## src/rtl/matmul_sequencer.sv

```systemverilog
// matmul_sequencer: streams A (DM1) and B (DM3) words, accumulates byte dot products, writes C bytes to DM2.
// Build option MATMUL_SAT_EN: saturate results to 8'hFF and expose the sticky o_sat_flag output.
module matmul_sequencer #(
    parameter int          N         = 4,
    parameter logic [11:0] A_BASE    = 12'h000,
    parameter logic [11:0] B_BASE    = 12'h000,
    parameter logic [11:0] C_BASE    = 12'h000,
    parameter int          ACC_W     = 24,
    parameter int          OUT_SHIFT = 0
) (
    input  logic        i_clk,
    input  logic        i_rst,
    input  logic        i_start,
    output logic        o_busy,
    output logic        o_done,
    output logic [15:0] o_mem_addr,
    output logic [31:0] o_mem_wdata,
    output logic        o_mem_we,
`ifdef MATMUL_SAT_EN
    output logic        o_sat_flag,
`endif
    input  logic [31:0] i_mem_rdata
);

    localparam int         KW       = N / 4;
    localparam int         CW       = 6;
    localparam logic [3:0] BANK_DM1 = 4'b0000;
    localparam logic [3:0] BANK_DM2 = 4'b0001;
    localparam logic [3:0] BANK_DM3 = 4'b0010;

    typedef enum logic [2:0] {
        S_IDLE = 3'd0,
        S_RD_A = 3'd1,
        S_RD_B = 3'd2,
        S_MAC  = 3'd3,
        S_WR   = 3'd4,
        S_DONE = 3'd5
    } state_t;

    function automatic logic [ACC_W-1:0] dot4(input logic [31:0] a, input logic [31:0] b);
        logic [ACC_W-1:0] sum;
        logic [15:0]      prod;
        sum = {ACC_W{1'b0}};
        for (int lane = 0; lane < 4; lane++) begin
            prod = 16'(a[8*lane +: 8]) * 16'(b[8*lane +: 8]);
            sum  = sum + ACC_W'(prod);
        end
        return sum;
    endfunction

`ifdef MATMUL_SAT_EN
    function automatic logic clamps(input logic [ACC_W-1:0] acc);
        return ((acc >> OUT_SHIFT) > ACC_W'(9'd255));
    endfunction

    function automatic logic [7:0] narrow(input logic [ACC_W-1:0] acc);
        logic [ACC_W-1:0] sh;
        sh = acc >> OUT_SHIFT;
        if (clamps(acc)) begin
            return 8'hFF;
        end else begin
            return sh[7:0];
        end
    endfunction
`else
    function automatic logic [7:0] narrow(input logic [ACC_W-1:0] acc);
        return 8'(acc >> OUT_SHIFT);
    endfunction
`endif

    state_t           r_state;
    state_t           w_state_nxt;
    logic [CW-1:0]    r_i;
    logic [CW-1:0]    r_j;
    logic [CW-1:0]    r_k;
    logic [CW-1:0]    w_i_nxt;
    logic [CW-1:0]    w_j_nxt;
    logic [CW-1:0]    w_k_nxt;
    logic [ACC_W-1:0] r_acc;
    logic [ACC_W-1:0] w_acc_nxt;
    logic [31:0]      r_a;
    logic [11:0]      w_addr_a;
    logic [11:0]      w_addr_b;
    logic [11:0]      w_addr_c;
    logic             r_busy;
    logic             r_done;
    logic             r_mem_we;
    logic [15:0]      r_mem_addr;
    logic [31:0]      r_mem_wdata;

    // State, loop counters, accumulator and the captured A word.
    always_ff @(posedge i_clk) begin
        if (i_rst) begin
            r_state <= S_IDLE;
            r_i     <= {CW{1'b0}};
            r_j     <= {CW{1'b0}};
            r_k     <= {CW{1'b0}};
            r_acc   <= {ACC_W{1'b0}};
            r_a     <= 32'h0000_0000;
        end else begin
            r_state <= w_state_nxt;
            r_i     <= w_i_nxt;
            r_j     <= w_j_nxt;
            r_k     <= w_k_nxt;
            r_acc   <= w_acc_nxt;
            if (r_state == S_RD_B) begin
                r_a <= i_mem_rdata;
            end
        end
    end

    // Next-state, counter stepping and accumulation.
    always_comb begin
        w_state_nxt = r_state;
        w_i_nxt     = r_i;
        w_j_nxt     = r_j;
        w_k_nxt     = r_k;
        w_acc_nxt   = r_acc;
        case (r_state)
            S_IDLE: begin
                if (i_start) begin
                    w_state_nxt = S_RD_A;
                    w_i_nxt     = {CW{1'b0}};
                    w_j_nxt     = {CW{1'b0}};
                    w_k_nxt     = {CW{1'b0}};
                    w_acc_nxt   = {ACC_W{1'b0}};
                end else begin
                    w_state_nxt = S_IDLE;
                end
            end
            S_RD_A: w_state_nxt = S_RD_B;
            S_RD_B: w_state_nxt = S_MAC;
            S_MAC: begin
                // mem_rdata carries the B word here, r_a the matching A word
                w_acc_nxt = r_acc + dot4(r_a, i_mem_rdata);
                if (r_k == CW'(KW - 1)) begin
                    w_state_nxt = S_WR;
                end else begin
                    w_k_nxt     = r_k + CW'(1);
                    w_state_nxt = S_RD_A;
                end
            end
            S_WR: begin
                w_k_nxt   = {CW{1'b0}};
                w_acc_nxt = {ACC_W{1'b0}};
                if (r_j < CW'(N - 1)) begin
                    w_j_nxt     = r_j + CW'(1);
                    w_state_nxt = S_RD_A;
                end else if (r_i < CW'(N - 1)) begin
                    w_j_nxt     = {CW{1'b0}};
                    w_i_nxt     = r_i + CW'(1);
                    w_state_nxt = S_RD_A;
                end else begin
                    w_state_nxt = S_DONE;
                end
            end
            S_DONE:  w_state_nxt = S_IDLE;
            default: w_state_nxt = S_IDLE;
        endcase
    end

    // Outputs are registered from the next state so they line up with the state they belong to.
    assign w_addr_a = A_BASE + 12'(w_i_nxt) * 12'(KW) + 12'(w_k_nxt);
    assign w_addr_b = B_BASE + 12'(w_j_nxt) * 12'(KW) + 12'(w_k_nxt);
    assign w_addr_c = C_BASE + 12'(w_i_nxt) * 12'(N) + 12'(w_j_nxt);

    // Registered bus and status outputs; address and data hold outside the access states.
    always_ff @(posedge i_clk) begin
        if (i_rst) begin
            r_busy      <= 1'b0;
            r_done      <= 1'b0;
            r_mem_we    <= 1'b0;
            r_mem_addr  <= 16'h0000;
            r_mem_wdata <= 32'h0000_0000;
        end else begin
            r_busy   <= (w_state_nxt != S_IDLE);
            r_done   <= (w_state_nxt == S_DONE);
            r_mem_we <= (w_state_nxt == S_WR);
            case (w_state_nxt)
                S_RD_A: r_mem_addr <= {BANK_DM1, w_addr_a};
                S_RD_B: r_mem_addr <= {BANK_DM3, w_addr_b};
                S_WR: begin
                    r_mem_addr  <= {BANK_DM2, w_addr_c};
                    r_mem_wdata <= {24'h00_0000, narrow(w_acc_nxt)};
                end
                default: begin
                    r_mem_addr  <= r_mem_addr;
                    r_mem_wdata <= r_mem_wdata;
                end
            endcase
        end
    end

`ifdef MATMUL_SAT_EN
    logic r_sat_flag;

    // Sticky clamp indicator, cleared when a job is accepted.
    always_ff @(posedge i_clk) begin
        if (i_rst) begin
            r_sat_flag <= 1'b0;
        end else if ((r_state == S_IDLE) && i_start) begin
            r_sat_flag <= 1'b0;
        end else if ((r_state == S_MAC) && (w_state_nxt == S_WR) && clamps(w_acc_nxt)) begin
            r_sat_flag <= 1'b1;
        end
    end

    assign o_sat_flag = r_sat_flag;
`endif

    assign o_busy      = r_busy;
    assign o_done      = r_done;
    assign o_mem_we    = r_mem_we;
    assign o_mem_addr  = r_mem_addr;
    assign o_mem_wdata = r_mem_wdata;

endmodule

```

## config.mk

```make
export PLATFORM = asap7
export DESIGN_NAME = matmul_sequencer
export DESIGN_NICKNAME = d
export VERILOG_FILES = /design/src/rtl/matmul_sequencer.sv
export SDC_FILE = /design/constraint.sdc
export NUM_CORES = 1
export LEC_CHECK = 0
export BUFFER_PORTS_ARGS = -buffer_cell BUFx2_ASAP7_75t_R
export CAP_MARGIN = 20
export CORE_MARGIN = 2
export CORE_UTILIZATION = 45
export CORNER = TC
export DETAILED_ROUTE_END_ITERATION = 8
export GPL_TIMING_DRIVEN = 0
export SLEW_MARGIN = 10
export SYNTH_ARGS = -nofsm -noshare
export SYNTH_HDL_FRONTEND = slang
export SYNTH_SLANG_ARGS = --single-unit
```

## constraint.sdc

```tcl
# times in ps, capacitances in fF
create_clock -name i_clk -period 1120 [get_ports i_clk]
set_input_delay 112 -clock i_clk [delete_from_list [all_inputs] [get_ports i_clk]]
set_output_delay 112 -clock i_clk [all_outputs]
set_load 5 [all_outputs]
```

Word level (Yosys, flattened, before mapping)
Index checks and enable logic that the tools add are counted.
{ "classes": {"addsub": 10, "multipliers": 4, "magnitude_cmp": 2, "n_eq_ne": 9, "mux": 19, "n_reduce_logical": 6} }
{ "ops": {"columns": ["operator", "count"], "rows": [
  ["$pmux W24 S3", 1],
  ["$mul A8 B8 Y16", 4],
  ["$mux W6", 8],
  ["$pmux W16 S3", 1],
  ["$add A24 B19 Y24", 1],
  ["$mux W24", 1],
  ["$pmux W6 S2", 2],
  ["$add A18 B16 Y19", 1],
  ["$add A17 B16 Y18", 1],
  ["$add A6 B1 Y6 const B", 3],
  ["$pmux W6 S3", 1],
  ["$add A16 B16 Y17", 1],
  ["$pmux W3 S5", 1],
  ["$add A6 B6 Y7", 2],
  ["$lt A6 B2 Y1 const B", 2],
  ["$add A8 B6 Y9", 1],
  ["$eq A3 B2 Y1 const B", 3],
  ["$eq A3 B3 Y1 const B", 3],
  ["$mux W3", 3],
  ["$reduce_bool A3 Y1", 3],
  ["$eq A3 B1 Y1 const B", 2],
  ["$logic_not A6 Y1", 1],
  ["$logic_not A3 Y1", 1],
  ["$ne A2 B2 Y1 const B", 1],
  ["2 further kinds", 2]
]} }
{ "word_totals": {"regBits": 104, "in_bits": 35, "output_inout_bits": 51} }

Logic depth before layout (Yosys ltp)
Gate-level depths: netlist (run 1).
{ "depth": {"ltp_word": 6, "depth_mapped": 28} }

Worst setup path before layout (run 1)
No wires, ideal clock.
{ "synth_path": {"path_kind": "input port to flip-flop", "from": "input port i_mem_rdata[1]", "to": "register r_mem_wdata[7], in the netlist o_mem_wdata[7]", "arrival_time_ps": 990.8, "slack_ps": 107.5, "path_stages": 23, "cell_sequence": "BUFx2 NAND2x1 FAx1 INVx1 FAx1 FAx1 FAx1 FAx1 INVx1 FAx1 INVx1 FAx1 INVx1 FAx1 MAJx2 MAJx2 OR3x1 AO21x2 OA211x2 OA21x2 OA21x2 OR3x1 AOI21x1"} }
{ "synth_between": {"elab_chain_cells": 6} }
{ "synth_rtl": {"columns": ["element", "line_no", "source"], "rows": [
  ["start: declaration", "22", "input logic [31:0] i_mem_rdata"],
  ["$mul A8 B8 Y16", "45", "prod = 16'(a[8*lane +: 8]) * 16'(b[8*lane +: 8]);"],
  ["$add A16 B16 Y17", "46", "sum = sum + ACC_W'(prod);"],
  ["$add A17 B16 Y18", "46", null],
  ["$add A18 B16 Y19", "46", null],
  ["$add A24 B19 Y24", "135", "w_acc_nxt = r_acc + dot4(r_a, i_mem_rdata);"],
  ["$pmux W24 S3", "119", "case (r_state)"],
  ["end signal: assignment", "184", "r_mem_wdata <= {24'h00_0000, narrow(w_acc_nxt)};"],
  ["end signal: assignment", "188", "r_mem_wdata <= r_mem_wdata;"],
  ["end: declaration", "89", "logic [31:0] r_mem_wdata;"]
]} }
Every way passes these cells.
A chain may end at the register's enable or synchronous reset.

Worst setup path after layout (run 1)
{ "layout_path": {"from": "register r_a[1]", "to": "register r_acc[7]"} }
{ "layout_between": {"elab_chain_cells": 6} }
{ "layout_rtl": {"columns": ["element", "line_no", "source"], "rows": [
  ["start: declaration", "81", "logic [31:0] r_a;"],
  ["start signal: assignment", "107", "r_a <= i_mem_rdata;"],
  ["$mul A8 B8 Y16", "45", null],
  ["$add A16 B16 Y17", "46", null],
  ["$add A17 B16 Y18", "46", null],
  ["$add A18 B16 Y19", "46", null],
  ["$add A24 B19 Y24", "135", null],
  ["$pmux W24 S3", "119", null],
  ["end signal: assignment", "98", "r_acc <= {ACC_W{1'b0}};"],
  ["end signal: assignment", "105", "r_acc <= w_acc_nxt;"],
  ["end: declaration", "79", "logic [ACC_W-1:0] r_acc;"]
]} }
Every way passes these cells.

==> flow_metrics.py, run 1 <==
metrics = {
    "status": {
        "outcome": "completed",
    },
    "die": {
        "design.portCount": 86,
        "initial_core_util_pct": 46.5,
        "die_h_um": 20.6,
        "coreArea_um2": 268,
        "rows": 60,
        "dieWidth_um": 20.6,
        "dieArea_um2": 425,
    },
    "drt": {
        "routedLengthm2_um": 1170,
        "avgViaCountPerCell": 6.83,
        "wirelength_um": 2870,
        "dr_total_vias": 8502,
        "drc": 0,
        "wl_m4_um": 206,
        "ant_nets": 0,
        "drt_iter0_drc": 163,
        "m3_length_um": 1410,
        "firstDrtPassIters": 4,
        "wire_per_inst_um": 2.31,
    },
    "clock_tree": {
        "cts_tree": "built",
        "clk_path_buf_depth": 2,
        "htreeDepth": 3,
        "path_clk_slew_ps": 32,
        "cts_num_sinks": 83,
        "cts_root_buf": "BUFx4",
        "cts_made_buffers": 9,
        "worstSkewPairLatency_ps": 69,
        "cts_resized": 0,
    },
    "worst_setup_path": {
        "critical_path_class": "reg -> reg",
        "critPathLaunch": "r_a[1]$_SDFFE_PP0P_",
        "cp-start-kind": "flop",
        "r2r-start": "r_a[1]$_SDFFE_PP0P_",
        "cp_max_fo": 10,
        "worstPathArrival_ps": 1136,
        "cp-end-kind": "flop",
        "cp.required_ps": 1174,
        "ff2ff_setup_slack_ps": 37,
    },
    "place": {
        "io_buffers": 48,
        "dp_hpwl_um": 2380,
        "dp.cells": 1226,
        "globalplace.congestion": 0.591,
    },
    "timing": {
        "worst_slew_pin_slew_ps": 109,
        "setup_viol": 0,
        "report.final.hold_viol_count": 0,
        "drv_slew": 0,
        "fin_worst_skew_ps": 6.31,
        "finalCritPeriodShare_pct": 96.7,
        "hold_ws_ps": 57.4,
        "timing.fmax_ghz": 0.924,
        "setup_tns_ps": 0,
        "maxSlewHeadroom_pct": 65.8,
        "timing.final.crit_period_ps": 1083,
        "grt_setup_unrepaired": "no",
    },
    "power": {
        "p_switching_w": 0.000193,
        "internal_power_w": 0.000251,
        "p_leak_nw": 129,
        "seqPwrFrac_pct": 23.4,
        "p_per_area_nw_per_um2": 3300,
        "p_clk_share_pct": 12.9,
        "ir_drop_mv": 1.95,
        "power_w": 0.000444,
        "p_comb_share_pct": 63.7,
        "netSwitchingFraction_pct": 43.4,
    },
    "final_layout": {
        "final_util_pct": 50.3,
        "finalNonFillerCells": 1244,
        "layout-drive-gt1-share_pct": 44.5,
        "syn2layout_area_growth_pct": 8.32,
        "fin_nets": 1230,
        "n_antenna_cell": 0,
    },
    "yosys": {
        "ys_seq_elements": 83,
        "syn_inst": 1030,
        "syn_area_um2": 124,
        "synth_cell_types": 42,
        "ys_async_sr_fraction_pct": 0,
        "synth_area_leaders": "DFFHQNx1 19%, FAx1 12%, XNOR2x2 11%, OA211x2 7.1%, AND2x2 6.5%",
        "synth_top_area_cell": "DFFHQNx1",
        "ys.flop_type": "DFFHQNx1",
        "synth_common_cells": "160 x INVx1, 93 x AND2x2, 92 x NAND2x1",
        "syn_avg_cell_area_um2": 0.121,
        "synth.top_cell.area_share_pct": 19.5,
        "ys_warn_count": 1,
        "post-synth-top-count-cell": "INVx1",
        "yosysSeqAreaShare_pct": 19.5,
    },
    "grt": {
        "grt_pass1_wl_um": 4380,
        "grtUsageTotal_pct": 8.08,
        "first_global_vias": 8009,
        "gr-total-overflow": 0,
        "grt_max_degree": 17,
    },
    "hold_path": {
        "hp-class": "reg -> reg",
        "worstHoldStart": "o_mem_addr[0]$_SDFFE_PP0P_",
    },
    "job": {
        "cap_viol_max_count": 0,
    },
}
## state kept, by name (all words and copies together), names as in the netlist, 3 cells and up
signal	cells
o_mem_addr	11
o_mem_wdata	8
r_a	32
r_acc	8
r_i	6
r_j	6
r_k	6
r_state	3
## layout by cell type (no fill, tap or decap), types with 3 or more instances in the layout
cell type	synthesis	layout
XOR2x2	26	26
INVx3	3	3
AO211x2	16	16
OR2x2	15	15
INVx2	7	7
BUFx2	60	108
BUFx4	1	10
AND2x2	93	93
INVx6	0	4
OA22x2	4	4
OA21x2	20	20
MAJx2	14	14
OR3x1	29	29
OR4x1	6	6
AO21x1	27	27
NOR3x1	4	4
BUFx3	9	11
XNOR2x2	82	82
OA211x2	76	76
DFFHQNx1	83	83
AO22x1	5	5
INVx1	160	160
AOI21x1	11	11
AND3x1	25	25
NOR2x1	41	41
TIELOx1	1	29
NAND2x1	92	92
BUFx4f	2	3
OAI21x1	8	8
AOI211x1	10	10
FAx1	76	76
AOI22x1	3	3
BUFx6f	3	3
AND4x1	6	6
## path summary, 6_finish.rpt
| kind | cells past startpoint | end |
|---|---|---|
| setup reg to reg | 25 | r_acc[7]$_SDFF_PP0_ |
| hold / removal | 1 | o_mem_addr[0]$_SDFFE_PP0P_ |
| hold reg to reg | 1 | o_mem_addr[0]$_SDFFE_PP0P_ |
| setup / recovery | 25 | r_acc[7]$_SDFF_PP0_ |
## critical path, cell delays in order (launching register included)
cell	delay (ps)
DFFHQNx1	75
INVx2	14
BUFx2	37
AND2x2	32
FAx1	67
FAx1	78
FAx1	98
XOR2x2	52
FAx1	40
INVx1	19
FAx1	44
INVx1	22
FAx1	44
INVx1	19
FAx1	83
FAx1	40
INVx1	27
MAJx2	33
MAJx2	33
OR3x1	36
AO21x2	29
OA211x2	41
OA21x2	29
OA21x2	26
OR3x1	32
AOI21x1	12
## layer usage
| metal | GRT usage [%] | share of wire [%] | up-vias |
|---|---|---|---|
| M1 | - | - | 3247 |
| M2 | 19.0 | 41 | 4797 |
| M3 | 16.5 | 49 | 380 |
| M4 | 1.81 | 7.2 | 76 |
| M5 | 1.86 | 2.9 | 2 |
| M6 | 0 | 0 | 0 |
| M7 | 0 | 0 | - |
## power by group through the flow
stage	registers, W	logic [W]	clock network (W)
finish	0.000104	0.000283	0.0000573
global placement	0.000108	0.000273	0
CTS	0.000104	0.000274	0.0000583
detailed placement	0.000108	0.000272	0
global route	0.000104	0.000295	0.0000611
floorplan	0.000107	0.000239	0
## final cells by class
type | instances | area (um2)
Fill cell | 1518 | 133
Multi-Input combinational cell | 699 | 86.4
Sequential cell | 83 | 24.2
Inverter | 171 | 7.71
Buffer | 76 | 6.05
Timing Repair Buffer | 50 | 3.67
Tap cell | 120 | 3.50
Tie cell | 29 | 1.27
Clock buffer | 10 | 1.04
Clock inverter | 6 | 0.919
## per-stage QoR
| step | worst slack [ps] | cell area [um2] |
|---|---|---|
| floorplan | 108 | 126 |
| global placement | -43.9 | 133 |
| detailed placement | -45.8 | 133 |
| CTS | 1.26 | 135 |
| global route | 13.8 | 135 |
| finish | 37.4 | 135 |
## kinds of logic (layout without fill, tap and decap cells)
kind of cell,after synthesis,after routing,synth area share (%)
flip-flops,83,83,19.5
XOR/XNOR,110,110,14.2
adder cells (fa/ha/maj),90,90,13.9
AO/OA/AOI/OAI,185,185,18.7
AND/OR/NAND/NOR,314,314,22.6
buffers and inverters,247,313,11.1
other,1,29,0.0352
## repair_timing
action / 4_1_cts / 5_1_grt
endpoints found under the setup margin: 0 / 2
hold buffers: 0 / 0
setup buffers: 0 / 2
No activity file was read; power rests on OpenSTA's default activity.
==> run 2, diff against run 1 <==
Settings changed: CORE_UTILIZATION 45 to 61, PLACE_DENSITY from default to 0.83.
==> flow_metrics.py, run 2 (synthesized netlist as in run 1, its figures left out) <==
metrics = {
    "drt": {
        "ant_nets": 0,
        "drt_iter0_drc": 170,
        "wirelength_um": 2680,
        "firstDrtPassIters": 4,
        "wire_per_inst_um": 2.19,
        "dr_total_vias": 8719,
        "avgViaCountPerCell": 7.12,
        "drc": 0,
    },
    "die": {
        "design.portCount": 86,
        "die_h_um": 18.3,
        "dieWidth_um": 18.3,
        "initial_core_util_pct": 62.4,
        "coreArea_um2": 199,
        "dieArea_um2": 334,
        "rows": 52,
    },
    "grt": {
        "grtUsageTotal_pct": 9.62,
        "grt_max_degree": 15,
        "first_global_vias": 8189,
        "grt_pass1_wl_um": 4220,
        "gr-total-overflow": 0,
    },
    "final_layout": {
        "largest_reg_flops": 32,
        "final_util_pct": 67.2,
        "fillCellCount": 1118,
        "register_area_um2": 24.2,
        "syn2layout_area_growth_pct": 7.78,
        "n_antenna_cell": 0,
        "mostFrequentLayoutCell": "INVx1",
        "largest-register": "r_a",
        "fin_nets": 1228,
        "layout-drive-gt1-share_pct": 44.3,
        "multiInputGateArea_um2": 86.4,
        "layout.cells.most_common_list": "160 x INVx1, 108 x BUFx2, 93 x AND2x2",
    },
    "clock_tree": {
        "cts_root_buf": "BUFx4",
        "cts_tree": "built",
        "path_clk_slew_ps": 26,
        "worstSkewPairLatency_ps": 66,
        "clk_path_buf_depth": 2,
        "cts_num_sinks": 83,
        "cts_hold_buf": 0,
        "cts_resized": 0,
        "post-cts-setup-buffers": 0,
        "cts_made_buffers": 9,
        "htreeDepth": 3,
    },
    "worst_setup_path": {
        "cp-start-kind": "flop",
        "r2r_cells": 25,
        "critical_path_class": "reg -> reg",
        "worstReg2RegEnd": "r_acc[7]$_SDFF_PP0_",
        "ff2ff_setup_slack_ps": 44,
        "worstPathArrival_ps": 1128,
        "r2r-start": "r_a[1]$_SDFFE_PP0P_",
        "cp_max_fo": 10,
        "cp.required_ps": 1172,
        "cp-end-kind": "flop",
    },
    "hold_path": {
        "hp-class": "reg -> reg",
        "whs_endpoint": "o_mem_addr[0]$_SDFFE_PP0P_",
        "worstHoldStart": "o_mem_addr[0]$_SDFFE_PP0P_",
        "min_path_cells": 1,
    },
    "job": {
        "cap_viol_max_count": 0,
    },
    "power": {
        "ir_drop_mv": 1.39,
        "p_leak_nw": 130,
        "p_per_area_nw_per_um2": 3270,
        "power_w": 0.000438,
    },
    "timing": {
        "fin_worst_skew_ps": 5.30,
        "worst_slew_pin_slew_ps": 101,
        "report.final.hold_viol_count": 0,
        "timing.fmax_ghz": 0.929,
        "setup_viol": 0,
        "finalCritPeriodShare_pct": 96.1,
        "maxSlewHeadroom_pct": 68.4,
        "timing.final.crit_period_ps": 1076,
        "grt_setup_unrepaired": "no",
        "drv_slew": 0,
        "hold_ws_ps": 58.6,
    },
    "place": {
        "globalplace.congestion": 0.618,
        "io_buffers": 48,
        "dp_hpwl_um": 2240,
    },
    "status": {
        "outcome": "completed",
    },
}
==> run 2: cell types whose count changed in the layout (fill, tap and decap cells not counted) <==
| cell | change |
|---|---|
| BUFx3 | -2 |
| BUFx24 | +1 |
| BUFx10 | +1 |
| INVx3 | +2 |
| CKINVDCx6p67 | -1 |
| BUFx4f | -1 |
| INVx6 | -3 |
==> run 2: area by class of cell <==
cell class | instances | area share (%)
buffer | 76 | 4.51
clock buffer | 11 | 1.16
clock inverter | 4 | 0.272
inverter | 171 | 5.75
multi-input combinational | 699 | 64.4
sequential | 83 | 18.0
tap | 104 | 2.26
tie | 29 | 0.946
timing repair buffer | 48 | 2.61
==> run 2: how the worst max path moves through the flow <==
stage / to / startpoint / slack [ps]
global placement: o_mem_wdata[7]$_SDFFE_PP0P_ / i_mem_rdata[1] / 0.6
floorplan: o_mem_wdata[7]$_SDFFE_PP0P_ / i_mem_rdata[1] / 108
CTS: r_acc[7]$_SDFF_PP0_ / r_a[1]$_SDFFE_PP0P_ / 42
finish: r_acc[7]$_SDFF_PP0_ / r_a[1]$_SDFFE_PP0P_ / 44
global route: o_mem_wdata[7]$_SDFFE_PP0P_ / r_a[1]$_SDFFE_PP0P_ / 5
detailed placement: o_mem_wdata[7]$_SDFFE_PP0P_ / i_mem_rdata[1] / -1
==> run 2: critical path: stages (launching register included) <==
cell	delay (ps)
DFFHQNx1	72
INVx2	14
BUFx2	38
AND2x2	32
FAx1	68
FAx1	80
FAx1	92
XOR2x2	52
FAx1	40
INVx1	19
FAx1	45
INVx1	21
FAx1	44
INVx1	19
FAx1	76
FAx1	46
INVx1	26
MAJx2	33
MAJx2	34
OR3x1	37
AO21x2	30
OA211x2	41
OA21x2	29
OA21x2	27
OR3x1	32
AOI21x1	12
==> run 2: routing by layer <==
layer | vias to the layer above | routed length (um) | track usage, %
M2 | 4850 | 929 | 21.2
M3 | 548 | 1390 | 20.6
M6 | 0 | 0 | 0
M7 | - | 0 | 0
M5 | 0 | 84 | 2.39
M4 | 78 | 277 | 2.20
M1 | 3243 | - | -
==> run 2: power by group <==
group          internal [W]   total, W  switching [W]
clock network     0.0000290  0.0000614      0.0000324
registers         0.0000982   0.000104     0.00000588
logic              0.000126   0.000273       0.000147
==> run 2: stage by stage <==
stage | cells | cell area (um2) | setup slack [ps] | setup TNS [ps]
finish | 1225 | 134 | 43.6 | 0
global route | 1225 | 134 | 5.41 | 0
CTS | 1225 | 134 | 41.6 | 0
detailed placement | 1210 | 132 | -1.17 | -2.32
global placement | 1210 | 132 | 0.559 | 0
floorplan | 1058 | 126 | 108 | 0
==> run 3, diff against run 2 <==
Settings changed: BUFFER_PORTS_ARGS -buffer_cell BUFx2_ASAP7_75t_R to default, CORE_UTILIZATION 61 to 65, DONT_BUFFER_PORTS from default to 1, PLACE_DENSITY 0.83 to 0.84.
==> flow_metrics.py, run 3 (synthesized netlist as in run 1, its figures left out) <==
metrics = {
    "status": {
        "outcome": "completed",
    },
    "worst_setup_path": {
        "cp_common_cell": "FAx1",
        "cp-end-kind": "flop",
        "crit_slowest_cell": "FAx1",
        "max_stage_delay_ps": 91,
        "crit_family": "adder cells",
        "critPathLaunch": "r_a[1]$_SDFFE_PP0P_",
        "path_buf_inv": 6,
        "cp.required_ps": 1172,
        "critical_path_class": "reg -> reg",
        "r2r-start": "r_a[1]$_SDFFE_PP0P_",
        "worstPathArrival_ps": 1120,
        "cp-start-kind": "flop",
        "cp_max_fo": 10,
    },
    "drt": {
        "firstDrtPassIters": 4,
        "drt_iter0_drc": 190,
        "wire_per_inst_um": 2.29,
        "ant_nets": 0,
        "dr_total_vias": 8531,
        "drc": 0,
        "avgViaCountPerCell": 7.27,
        "wirelength_um": 2680,
    },
    "clock_tree": {
        "cts_resized": 0,
        "path_clk_slew_ps": 27,
        "cts_made_buffers": 9,
        "worstSkewPairLatency_ps": 67,
        "cts_tree": "built",
        "cts_num_sinks": 83,
        "clk_path_buf_depth": 2,
        "htreeDepth": 3,
        "cts_root_buf": "BUFx4",
    },
    "final_layout": {
        "register_area_um2": 24.2,
        "largest_reg_flops": 32,
        "syn2layout_area_growth_pct": 5.07,
        "layout.cells.most_common_list": "160 x INVx1, 93 x AND2x2, 92 x NAND2x1",
        "fillCellCount": 1001,
        "finalNonFillerCells": 1174,
        "largest-register": "r_a",
        "mostFrequentLayoutCell": "INVx1",
        "multiInputGateArea_um2": 86.4,
        "fin_nets": 1181,
        "n_antenna_cell": 0,
        "layout-drive-gt1-share_pct": 41.9,
    },
    "grt": {
        "first_global_vias": 7960,
        "grt_pass1_wl_um": 4150,
        "grt_max_degree": 15,
        "grtUsageTotal_pct": 10.1,
        "gr-total-overflow": 0,
    },
    "timing": {
        "grt_setup_unrepaired": "no",
        "setup_tns_ps": 0,
        "timing.final.crit_period_ps": 1068,
        "setup_viol": 0,
        "fin_worst_skew_ps": 4.91,
        "report.final.hold_viol_count": 0,
        "worst_slew_pin_slew_ps": 97.7,
        "maxSlewHeadroom_pct": 69.5,
        "timing.fmax_ghz": 0.936,
        "finalCritPeriodShare_pct": 95.4,
        "drv_slew": 0,
    },
    "hold_path": {
        "hp-class": "in -> reg",
        "worstHoldStart": "i_rst",
    },
    "place": {
        "io_buffers": 0,
        "dp_hpwl_um": 2220,
        "globalplace.congestion": 0.619,
        "dp.cells": 1158,
    },
    "die": {
        "dieWidth_um": 17.8,
        "coreArea_um2": 186,
        "dieArea_um2": 318,
        "initial_core_util_pct": 66.9,
        "rows": 50,
        "design.portCount": 86,
        "die_h_um": 17.8,
    },
    "power": {
        "p_leak_nw": 125,
        "power_w": 0.000436,
        "p_per_area_nw_per_um2": 3330,
        "ir_drop_mv": 1.10,
    },
    "job": {
        "cap_viol_max_count": 0,
    },
}
## run 3: repair_timing
action	4_1_cts	5_1_grt
hold endpoints to repair	0	0
hold buffers	0	0
setup buffers	0	1
endpoints found under the setup margin	0	2
## run 3: power by group
group	internal [W]	switching (W)
Combinational	0.000127	0.000144
Sequential	0.0000982	0.00000597
Clock	0.0000277	0.0000332
## run 3: per-stage QoR
| stage | utilization, % | setup WS, ps | hold WS (ps) | cell area, um2 |
|---|---|---|---|---|
| 2_1_floorplan | - | 108 | 56.3 | 126 |
| 6_report | 70.3 | 51.8 | 39.5 | 131 |
| 3_3_place_gp | 69.2 | 8.16 | 58.2 | 129 |
| 4_1_cts | 70.3 | 13.9 | 39.0 | 131 |
| 5_1_grt | 70.3 | 8.10 | 36.0 | 131 |
| 3_5_place_dp | 69.2 | -2.97 | 58.0 | 129 |
## run 3: worst paths after layout
kind / slack, ps / to / depth (start not counted)
setup / recovery: 52 / o_mem_wdata[7]$_SDFFE_PP0P_ / 25
hold / removal: 40 / o_done$_SDFF_PP0_ / 1
setup reg to reg: 52 / o_mem_wdata[7]$_SDFFE_PP0P_ / 25
hold reg to reg: 59 / o_mem_addr[4]$_SDFFE_PP0P_ / 1
## run 3: routing by layer
metal | vias to the layer above | track usage [%] | wire length [um]
M6 | 0 | 0 | 0
M4 | 89 | 3.10 | 313
M1 | 3149 | - | -
M7 | - | 0 | 0
M2 | 4716 | 21.4 | 893
M3 | 577 | 21.9 | 1380
M5 | 0 | 2.65 | 96
## run 3: layout make-up
type | instances | share of cell area [%]
flip-flops and latches | 83 | 18.5
plain buffers | 76 | 4.63
clock buffers | 12 | 1.18
tie cells | 29 | 0.970
well taps | 100 | 2.23
inverters | 171 | 5.90
clock inverters | 3 | 0.413
repair buffers | 1 | 0.0669
multi-input cells | 699 | 66.1
## run 3: worst reg2reg max path: cells and delay by family (launching register included)
family / cells / stage delay [ps]
AOI/OAI and AO/OA: 5 / 139
xor gates and xnor gates: 1 / 52
adders and majority gates: 10 / 549
buffers and inverters: 6 / 137
DFF: 1 / 74
and+or+nand+nor: 3 / 104
